[src/rtl/nx1_arb_mux_pkg.sv]
// Shared definitions for the N:1 arbitrated registered mux.
// Mode encodings and a one-hot priority encoder.
package nx1_arb_mux_pkg;

    localparam logic [1:0] MODE_MANUAL = 2'b00;
    localparam logic [1:0] MODE_FIXED  = 2'b01;
    localparam logic [1:0] MODE_RR     = 2'b10;

    // Upper bound on channel count handled by prio_onehot.
    localparam int MAX_CH = 64;

    function automatic logic [MAX_CH-1:0] prio_onehot(
        input logic [MAX_CH-1:0] req
    );
        return req & (~req + MAX_CH'(1));
    endfunction

endpackage

[src/rtl/nx1_arb_mux_rr_arbiter.sv]
// Grant generation for manual, fixed-priority and round-robin modes.
// Owns the round-robin pointer; advances it only on RR transfers.
module rr_arbiter
    import nx1_arb_mux_pkg::*;
#(
    parameter int N_CH = 4,
    localparam int CH_W = $clog2(N_CH)
) (
    input  logic            clk,
    input  logic            rst,
    input  logic [N_CH-1:0] req,
    input  logic [1:0]      mode,
    input  logic [CH_W-1:0] sel,
    input  logic            advance,
    output logic [N_CH-1:0] grant,
    output logic [CH_W-1:0] grant_idx
);

    logic [CH_W-1:0]   rr_ptr_q, rr_ptr_d;
    logic [N_CH-1:0]   grant_man, grant_fix, grant_rr;
    logic [MAX_CH-1:0] pe_out;
    logic              unused_pe_hi;
    logic              found;

    always_comb begin
        grant_man = '0;
        for (int i = 0; i < N_CH; i++) begin
            if (CH_W'(i) == sel) grant_man[i] = req[i];
        end
    end

    assign pe_out       = prio_onehot(MAX_CH'(req));
    assign grant_fix    = pe_out[N_CH-1:0];
    assign unused_pe_hi = ^pe_out[MAX_CH-1:N_CH];

    // Search from rr_ptr upward, wrapping modulo N_CH.
    always_comb begin
        grant_rr = '0;
        found    = 1'b0;
        for (int i = 0; i < N_CH; i++) begin
            int idx;
            idx = int'(rr_ptr_q) + i;
            if (idx >= N_CH) idx = idx - N_CH;
            if (!found && req[idx]) begin
                grant_rr[idx] = 1'b1;
                found         = 1'b1;
            end
        end
    end

    always_comb begin
        case (mode)
            MODE_MANUAL: grant = grant_man;
            MODE_FIXED:  grant = grant_fix;
            default:     grant = grant_rr;
        endcase
    end

    always_comb begin
        grant_idx = '0;
        for (int i = 0; i < N_CH; i++) begin
            if (grant[i]) grant_idx = grant_idx | CH_W'(i);
        end
    end

    always_comb begin
        rr_ptr_d = rr_ptr_q;
        if (advance && mode[1]) begin
            if (int'(grant_idx) == N_CH - 1) rr_ptr_d = '0;
            else                             rr_ptr_d = grant_idx + CH_W'(1);
        end
    end

    always_ff @(posedge clk) begin
        if (rst) rr_ptr_q <= '0;
        else     rr_ptr_q <= rr_ptr_d;
    end

endmodule

[src/rtl/nx1_arb_mux.sv]
// N-input registered mux with valid/ready on every port.
// One output register stage; arbitration lives in rr_arbiter.
module nx1_arb_mux
    import nx1_arb_mux_pkg::*;
#(
    parameter int N_CH   = 4,
    parameter int DATA_W = 8,
    localparam int CH_W  = $clog2(N_CH)
) (
    input  logic                   clk,
    input  logic                   rst,
    input  logic [1:0]             mode,
    input  logic [CH_W-1:0]        sel,
    input  logic [N_CH-1:0]        s_valid,
    output logic [N_CH-1:0]        s_ready,
    input  logic [N_CH*DATA_W-1:0] s_data,
    output logic                   m_valid,
    input  logic                   m_ready,
    output logic [DATA_W-1:0]      m_data,
    output logic [CH_W-1:0]        m_chan
);

    logic              m_valid_q, m_valid_d;
    logic [DATA_W-1:0] m_data_q, m_data_d;
    logic [CH_W-1:0]   m_chan_q, m_chan_d;
    logic [N_CH-1:0]   grant;
    logic [CH_W-1:0]   grant_idx;
    logic [DATA_W-1:0] data_sel;
    logic              load;
    logic              xfer;

    assign load = !m_valid_q || m_ready;
    assign xfer = load && (|grant) && !rst;

    rr_arbiter #(
        .N_CH (N_CH)
    ) u_arb (
        .clk       (clk),
        .rst       (rst),
        .req       (s_valid),
        .mode      (mode),
        .sel       (sel),
        .advance   (xfer),
        .grant     (grant),
        .grant_idx (grant_idx)
    );

    assign s_ready = rst ? '0 : ({N_CH{load}} & grant);

    always_comb begin
        data_sel = '0;
        for (int i = 0; i < N_CH; i++) begin
            data_sel = data_sel
                     | (s_data[i*DATA_W +: DATA_W] & {DATA_W{grant[i]}});
        end
    end

    // m_data/m_chan keep their last value when nothing is granted.
    always_comb begin
        m_valid_d = m_valid_q;
        m_data_d  = m_data_q;
        m_chan_d  = m_chan_q;
        if (load) begin
            m_valid_d = |grant;
            if (|grant) begin
                m_data_d = data_sel;
                m_chan_d = grant_idx;
            end
        end
    end

    always_ff @(posedge clk) begin
        if (rst) begin
            m_valid_q <= 1'b0;
            m_data_q  <= '0;
            m_chan_q  <= '0;
        end else begin
            m_valid_q <= m_valid_d;
            m_data_q  <= m_data_d;
            m_chan_q  <= m_chan_d;
        end
    end

    assign m_valid = m_valid_q;
    assign m_data  = m_data_q;
    assign m_chan  = m_chan_q;

endmodule

[config.mk]
export PLATFORM = asap7
export DESIGN_NAME = nx1_arb_mux
export DESIGN_NICKNAME = d
export VERILOG_FILES = /design/src/rtl/nx1_arb_mux_pkg.sv /design/src/rtl/nx1_arb_mux_rr_arbiter.sv /design/src/rtl/nx1_arb_mux.sv
export SDC_FILE = /design/constraint.sdc
export NUM_CORES = 1
export LEC_CHECK = 0
export ABC_AREA = 0
export BUFFER_PORTS_ARGS = -buffer_cell BUFx3_ASAP7_75t_R
export CAP_MARGIN = 20
export CORE_ASPECT_RATIO = 0.6
export CORE_UTILIZATION = 27
export CORNER = BC
export DETAILED_ROUTE_END_ITERATION = 12
export PLACE_DENSITY = 0.55
export SYNTH_ARGS = -nofsm -noshare
export SYNTH_HDL_FRONTEND = slang
export SYNTH_SLANG_ARGS = --single-unit
[constraint.sdc]
# times in ps, capacitances in fF
create_clock -name clk -period 226 [get_ports clk]
set_input_delay 45.2 -clock clk [delete_from_list [all_inputs] [get_ports clk]]
set_output_delay 45.2 -clock clk [all_outputs]
set_load 1 [all_outputs]
=== After elaboration in Yosys (flattened, before gate mapping) ===
Cells that the tools add are included.

* Output and inout bits: 15
* Bits in registers: 13
* Logic and storage cells: 104
* Bits of input ports: 43

* Add/sub/neg operators: 9
* Equal/unequal tests: 5
* Bitwise operators: 13
* Reductions and logical operators: 20
* Order comparisons: 12
* Muxes and demuxes: 41

{| class="wikitable"
|+ Operator list
! kind !! count
|-
| >= comparator 32 x 1 -> 1 bit, second input constant || 4
|-
| < comparator 32 x 4 -> 1 bit, second input constant || 4
|-
| two-way mux 32 bit || 4
|-
| >= comparator 32 x 4 -> 1 bit, second input constant || 3
|-
| subtractor 32 x 4 -> 32 bit, second input constant || 3
|-
| AND 8 bit || 4
|-
| bitwise OR 8 bit || 3
|-
| two-way mux 1 bit || 20
|-
| two-way mux 4 bit || 5
|-
| bitwise OR 4 bit || 3
|-
| logical AND 1 bit || 10
|-
| AND 4 bit || 2
|-
| binary-select mux 1 bit (select 2 bit) || 4
|-
| demux 1 bit (select 2 bit) || 4
|-
| case mux 4 bit (2 select lines) || 1
|-
| adder 2 x 2 -> 3 bit, second input constant || 2
|-
| two-way mux 2 bit || 3
|-
| zero test 1 bit || 5
|-
| adder 4 x 1 -> 4 bit, second input constant || 1
|-
| equality test 2 x 1 -> 1 bit, second input constant || 2
|-
| equality test 2 bit, first input constant || 2
|-
| zero test 2 bit || 2
|-
| NOT 4 bit || 1
|-
| OR reduction 4 bit || 1
|-
| 7 further kinds || 7
|}

=== Depth between registers and ports, before layout ===
Gate-level depths: netlist of the first run.

* Depth in word-level cells: 21
* Gate-level depth with buffers: 9
* Gate-level depth less buffers: 7

=== Hierarchy ===
Synthesis of the first run repeated with hierarchy kept, for this count alone.

* Cell total of the unflattened synthesis: 128
* Area total of the unflattened synthesis: 15.703 sq um

{| class="wikitable"
|+ Modules (own cells, without submodules)
! module !! cells each !! instances !! sequential area each (sq um) !! area each (sq um)
|-
| nx1_arb_mux || 76 || 1 || 3.208 || 9.535
|-
| rr_arbiter || 52 || 1 || 0.583 || 6.167
|}

=== Worst setup path before layout of the first run ===
Ideal clock, no wire load.

* Kind: input port to flip-flop
* From: in mode[1]
* To: reg m_data_q[0] (netlist: m_data[0])
* Library setup time: 10.1 ps
* Arrival time: 224.4 ps
* Path slack: -8.5 ps
* Required time: 215.9 ps
* Path buffers: 2
* Cell stages on the path: 9
* Cell sequence: BUFx6f -> INVx4 -> AND5x1 -> OR3x1 -> OR4x2 -> OAI21x1 -> BUFx6f -> NAND2x1 -> OA211x2

* Word-level cells in the longest chain between the ends: 6

{| class="wikitable"
|+ RTL lines
! item !! RTL line !! RTL
|-
| start: declaration || nx1_arb_mux.sv:12 || <nowiki>input logic [1:0] mode,</nowiki>
|-
| equality test 2 x 1 -> 1 bit / zero test 2 bit (equally long branches) || nx1_arb_mux_rr_arbiter.sv:52 || <nowiki>case (mode)</nowiki>
|-
| case mux 4 bit (2 select lines) (*) || nx1_arb_mux_rr_arbiter.sv:52 ||
|-
| AND 8 bit || nx1_arb_mux.sv:54 || <nowiki>| (s_data[i*DATA_W +: DATA_W] & {DATA_W{grant[i]}});</nowiki>
|-
| bitwise OR 8 bit (3 in a row) || nx1_arb_mux.sv:54 ||
|-
| end signal: assignment || nx1_arb_mux.sv:79 || <nowiki>m_data_q <= m_data_d;</nowiki>
|-
| end: declaration || nx1_arb_mux.sv:24 || <nowiki>logic [DATA_W-1:0] m_data_q, m_data_d;</nowiki>
|}

Mark *: on every way between the ends. The rest lies on a longest branch, timed or not.
A chain may end at the register's enable or synchronous reset.

=== Final worst setup path of the first run ===
* From: reg u_arb.rr_ptr_q[1]
* To: out s_ready[2]

* Word-level cells in the longest chain between the ends: 18

{| class="wikitable"
|+ RTL lines
! item !! RTL line !! RTL
|-
| start: declaration || nx1_arb_mux_rr_arbiter.sv:19 || <nowiki>logic [CH_W-1:0] rr_ptr_q, rr_ptr_d;</nowiki>
|-
| start signal: assignment || nx1_arb_mux_rr_arbiter.sv:76 || <nowiki>else rr_ptr_q <= rr_ptr_d;</nowiki>
|-
| parallel branches: the longest is 14 deep, another holds subtractor 32 x 4 -> 32 bit || n/a ||
|-
| two-way mux 4 bit (*) || nx1_arb_mux_rr_arbiter.sv:44 || <nowiki>if (!found && req[idx]) begin</nowiki>
|-
| case mux 4 bit (2 select lines) (*) || nx1_arb_mux_rr_arbiter.sv:52 ||
|-
| AND 4 bit (*) || nx1_arb_mux.sv:48 || <nowiki>assign s_ready = rst ? '0 : ({N_CH{load}} & grant);</nowiki>
|-
| two-way mux 4 bit (*) || nx1_arb_mux.sv:48 ||
|-
| end: declaration || nx1_arb_mux.sv:15 || <nowiki>output logic [N_CH-1:0] s_ready,</nowiki>
|}

Mark *: on every way between the ends. The select of a mux whose other input is x is not followed.

==> impl_metrics.json, run 1 <==
{
  "coreArea_um2": 54.5,
  "grt_pass1_vias": 1529,
  "synth.net_count": 171,
  "place_ws_ps": -10.6,
  "die-area_um2": 90.8,
  "clockPowerShare_pct": 16.3,
  "m2_length_um": 161,
  "post-route-period-util_pct": 103,
  "drt-total-wl_um": 420,
  "drive_gt1_share_pct": 62.8,
  "max_cap_violations": 0,
  "cts_hold_buf": 0,
  "drt-initial-drc-count": 44,
  "dp.cells": 231,
  "cts-root-buf": "BUFx2",
  "io_pins": 58,
  "p_comb_share_pct": 48.5,
  "cp-start-kind": "register",
  "antenna_left": 0,
  "fin_util_pct": 41.7,
  "rsz0062_at_grt": "true",
  "tns_ps": -8.81,
  "cts_max_level": 1,
  "ir_drop_v": 0.00525,
  "layout_setup_ws_ps": -7.05,
  "dr_total_vias": 1525,
  "tightest_slew_ps": 30.6,
  "io_buffers": 57,
  "worstPathArrival_ps": 188,
  "violations": "setup timing",
  "clkTransAtPathRegs_ps": 19,
  "die_h_um": 7.79,
  "pwr-share-seq_pct": 35.2,
  "seqCellArea_um2": 3.81,
  "grt_pass1_wl_um": 658,
  "syn_area_um2": 15.1,
  "yosysWarnings": 1,
  "yosysSeqAreaShare_pct": 25.1,
  "p_per_area_mw_per_mm2": 14300,
  "synth_area_leaders": "DFFHQNx1 (25%), AO222x2 (9.3%), NAND2x1 (7.5%)",
  "relSlewSlack_pct": 90.4,
  "hp-class": "in -> reg",
  "final_nets": 243,
  "postSynthAreaPerCell_um2": 0.118,
  "wl_m4_um": 28,
  "hold_viol_final": 0,
  "dp_hpwl_um": 345,
  "first_pass_iters": 2,
  "tritoncts": "built",
  "die_w_um": 11.7,
  "clockBufferDepth": 2,
  "slew_viol_final": 0,
  "grt_max_degree": 13,
  "cts_buffers": 3,
  "num_rows": 21,
  "p_leak_nw": 15.4,
  "whs_ps": 18.2,
  "crit_path_end_kind": "output pin",
  "wl_m3_um": 180,
  "period_minus_slack_ps": 233,
  "swShare_pct": 31.2,
  "place_congestion": 0.516,
  "grt-ovfl-total": 0,
  "grt_util_all_layers_pct": 5.56,
  "drc_errors": 0,
  "crit_type": "reg -> out",
  "max_freq_ghz": 4.29,
  "setup_violations": 2,
  "ys_ff_latch": 13,
  "vias_per_cell": 6.33,
  "yosys.cell_types.count": 31,
  "area_delta_synth_final_pct": 50.4,
  "diodes": 0,
  "synth_top_area_share_pct": 25.1,
  "clk_latency_ps": 31,
  "wl_per_cell_um": 1.74,
  "path_max_fanout": 5,
  "start_util_pct": 27.7,
  "multi_input_area_um2": 9.75,
  "cp.required_ps": 181,
  "p_int_uw": 224,
  "stdcell_count": 241,
  "netlist_instances": 128,
  "nFillCells": 290,
  "clock-sinks": 13,
  "p_switching_uw": 102,
  "yosysTopAreaCell": "DFFHQNx1",
  "fin_skew_ps": 2.69,
  "status": "finished with violations"
}
==> path summary, 6_finish.rpt <==
kind              slack [ps]         startpoint  depth (start not counted)         end
setup / recovery          -7  u_arb.rr_ptr_q[1]                          6  s_ready[2]
hold / removal            18                rst                          2   m_chan[0]
setup reg to reg          10  u_arb.rr_ptr_q[0]                          8   m_data[7]
hold reg to reg           45          m_chan[1]                          2   m_chan[1]
==> cells in the final DEF (no fill, tap or decap), types with 2 or more instances in the layout <==
cell type	synthesis	routed
NAND2x1	13	13
NOR2x1	5	5
OR3x1	3	2
BUFx3	0	70
OR2x2	5	5
OR2x4	3	3
OA211x2	9	9
INVx1	17	16
OA21x2	4	4
AND3x1	4	4
DFFHQNx1	13	12
AO222x2	8	8
AOI21x1	2	2
AND2x2	7	6
AO21x1	11	11
BUFx2	4	4
BUFx6f	3	4
AND5x1	3	3
INVx2	1	2
OR3x2	1	2
==> flip-flops by register name, summed over array words and instances (netlist names) <==
register / cells
m_valid: 1
m_chan: 2
m_data: 8
u_arb.rr_ptr_q: 2
==> critical path, cell delays in order (launching register included) <==
cell and delay (ps):
DFFHQNx1 49, INVx2 13, AO33x2 31, OA21x2 18, OR2x2 17, AND2x2 15, BUFx3 12
==> cell type report <==
type / count / share of cell area (%)
multi-input cells: 89 / 43.0
inverters: 19 / 4.05
well taps: 42 / 5.39
flip-flops and latches: 13 / 16.8
repair buffers: 74 / 29.5
clock buffers: 4 / 1.28
==> routing by layer <==
metal  global-route usage, %  vias up  share of wire [%]
M1                         -      607                  -
M2                      12.1      773                 38
M3                      10.8       92                 43
M4                      1.59       53                6.7
M5                      2.66        0                 12
M6                         0        0                  0
M7                         0        -                  0
==> through the flow <==
| stage | power [mW] | cell area (µm²) |
|---|---|---|
| floorplan | 0.213 | 15.2 |
| global placement | 0.268 | 21.6 |
| detailed placement | 0.269 | 21.6 |
| CTS | 0.326 | 22.5 |
| global route | 0.337 | 22.7 |
| finish | 0.326 | 22.7 |
==> what timing repair did <==
| item | in CTS | in global routing |
|---|---|---|
| pin swaps | 2 | 1 |
| setup buffers | 5 | 2 |
| resized for setup | 4 | 2 |
| endpoints found under the setup margin | 4 | 4 |
==> synthesized netlist by cell type <==
cell	number
DFFHQNx1	13
AND4x2	1
BUFx6f	3
AOI221x1	1
BUFx2	4
INVx4	1
OR2x4	3
AOI211x1	1
AO21x1	11
INVx1	17
NOR2x1	5
OR3x1	3
AND5x1	3
OR2x2	5
OAI21x1	1
AO21x2	1
AO222x2	8
AND3x1	4
OR3x2	1
AOI21x1	2
OA31x2	1
AO22x1	1
OR4x2	1
AOI22x1	1
NAND2x1	13
OA21x2	4
AO32x1	1
INVx2	1
AND2x2	7
OA211x2	9
AO33x2	1
==> cell families (layout without fill, tap and decap cells) <==
kind of cell | count (synthesis) | after routing | synth area share [%]
AO/OA/AOI/OAI | 43 | 43 | 35.8
buffers and inverters | 26 | 97 | 10.7
flip-flops | 13 | 13 | 25.1
AND/OR/NAND/NOR | 46 | 46 | 28.3
==> power by group through the flow <==
stage	clock network [mW]	logic, mW	registers [mW]
global route	0.0567	0.165	0.115
finish	0.0532	0.158	0.115
floorplan	0	0.0968	0.116
global placement	0	0.150	0.118
detailed placement	0	0.151	0.118
CTS	0.0540	0.158	0.115
Note: power is estimated with default switching activity, not from simulation.
==> run 2, diff against run 1 <==
Settings changed: CTS_BUF_LIST from default to BUFx4_ASAP7_75t_R.
==> run 2 against run 1 <==
The flow still finishes with violations (setup timing). Via count unchanged. Global-route usage about the same. Worst setup slack worse by 4.1 ps. Critical path type unchanged. Largest power group unchanged. Highest routed layer unchanged.
==> impl_metrics.json, run 2 (synthesized netlist as in run 1, its figures left out) <==
{
  "dp_hpwl_um": 345,
  "diodes": 0,
  "r2r_end": "m_data[7]",
  "m2_length_um": 163,
  "critical-path-top-delay-family": "compound AO/OA/AOI/OAI gates",
  "hold_end": "m_chan[0]",
  "worstPathArrival_ps": 192,
  "wl_m3_um": 179,
  "final_nets": 243,
  "path_max_fanout": 5,
  "first_pass_iters": 2,
  "tightest_slew_ps": 30.6,
  "slew_viol_final": 0,
  "place_congestion": 0.516,
  "whs_ps": 13.8,
  "dr_total_vias": 1525,
  "max_freq_ghz": 4.22,
  "wl_m4_um": 27,
  "rsz0062_at_grt": "true",
  "start_util_pct": 27.7,
  "grt_pass1_vias": 1529,
  "min_from": "rst",
  "drc_errors": 0,
  "violations": "setup timing",
  "layout_setup_ws_ps": -11.1,
  "hp-class": "in -> reg",
  "reg2reg_from": "u_arb.rr_ptr_q[0]",
  "cp-start-kind": "register",
  "clkTransAtPathRegs_ps": 13,
  "area_delta_synth_final_pct": 51.2,
  "ir_drop_v": 0.00582,
  "reg2regPathDepth": 8,
  "clockBufferDepth": 2,
  "rrSetupSlack_ps": 11,
  "drive_gt1_share_pct": 62.8,
  "total_power_uw": 345,
  "wl_per_cell_um": 1.75,
  "coreArea_um2": 54.5,
  "relSlewSlack_pct": 90.4,
  "max_cap_violations": 0,
  "grt_pass1_wl_um": 659,
  "fin_util_pct": 41.9,
  "grt-ovfl-total": 0,
  "whs_path_depth": 2,
  "layout_commonest_cell": "BUFx3",
  "num_rows": 21,
  "antenna_left": 0,
  "grt_util_all_layers_pct": 5.57,
  "cts-root-buf": "BUFx4",
  "path_buf_inv": 2,
  "die-area_um2": 90.8,
  "slowest_delay_ps": 47,
  "drt-initial-drc-count": 39,
  "drt-total-wl_um": 421,
  "fin_skew_ps": 1.82,
  "tritoncts": "built",
  "cp.required_ps": 181,
  "die_w_um": 11.7,
  "vias_per_cell": 6.33,
  "post-route-period-util_pct": 105,
  "cts_buffers": 3,
  "die_h_um": 7.79,
  "tns_ps": -16.9,
  "io_pins": 58,
  "p_per_area_mw_per_mm2": 15100,
  "setup_violations": 2,
  "crit_path_end_kind": "output pin",
  "io_buffers": 57,
  "cts_max_level": 1,
  "mostFrequentLayoutCells": "BUFx3 (70), INVx1 (16), NAND2x1 (13), DFFHQNx1 (12), AO21x1 (11)",
  "worst-path-stages": 6,
  "status": "finished with violations",
  "grt_max_degree": 13,
  "clk_latency_ps": 37,
  "period_minus_slack_ps": 237,
  "largest_reg_flops": 8,
  "crit_type": "reg -> out",
  "nFillCells": 292,
  "hold_viol_final": 0,
  "path_cells": "INVx2, AO33x2, OA21x2, OR2x2, AND2x2, BUFx3",
  "p_leak_nw": 15.5,
  "clock-sinks": 13,
  "crit_path_top_delay_cell": "DFFHQNx1"
}
run 2: changes by cell type in the layout (fill, tap and decap cells not counted):
cell   delta
BUFx2     -4
BUFx4     +4
run 2: power breakdown:
part,internal [mW],switching (mW)
Combinational,0.0954,0.0626
Sequential,0.106,0.00935
Clock,0.0421,0.0297
run 2: worst max-delay path by stage:
stage               slack [ps]              start    endpoint
floorplan                   -6            mode[1]   m_data[0]
global placement            -7         s_valid[3]   m_data[0]
detailed placement         -11         s_valid[3]   m_data[6]
CTS                        -10  u_arb.rr_ptr_q[1]  s_ready[2]
global route               -15  u_arb.rr_ptr_q[1]  s_ready[2]
finish                     -11  u_arb.rr_ptr_q[1]  s_ready[2]
run 2: per-layer routing:
metal,global-route usage [%],vias up,share of wire [%]
M1,-,607,-
M2,12.1,773,39
M3,10.9,92,43
M4,1.59,53,6.4
M5,2.66,0,12
M6,0,0,0
M7,0,-,0
run 2: area by class of cell:
class | instances | area (µm²) | area share [%]
well taps | 42 | 1.22 | 5.37
multi-input cells | 89 | 9.75 | 42.7
inverters | 19 | 0.919 | 4.03
repair buffers | 74 | 6.71 | 29.4
flip-flops and latches | 13 | 3.81 | 16.7
clock buffers | 4 | 0.408 | 1.79
run 2: worst register-to-register path: stages (launching register included):
cell      delay [ps]
DFFHQNx2          49
BUFx6f            18
BUFx3             14
AND5x1            16
OR3x2             26
BUFx3             19
AO222x2           33
AO21x1            16
OA211x2           21
run 2: what timing repair did:
action,in CTS,in global routing
hold buffers,0,0
gates cloned,0,0
endpoints found under the setup margin,4,4
resized for setup,6,0
pin swaps,4,1
setup buffers,5,2
run 2: metrics by stage:
stage          cells  worst slack, ps  area [µm²]
2_1_floorplan    128            -5.76        15.2
3_3_place_gp     231            -6.96        21.6
3_5_place_dp     231            -10.6        21.6
4_1_cts          240            -9.79        22.7
5_1_grt          241            -15.3        22.8
6_report         241            -11.1        22.8
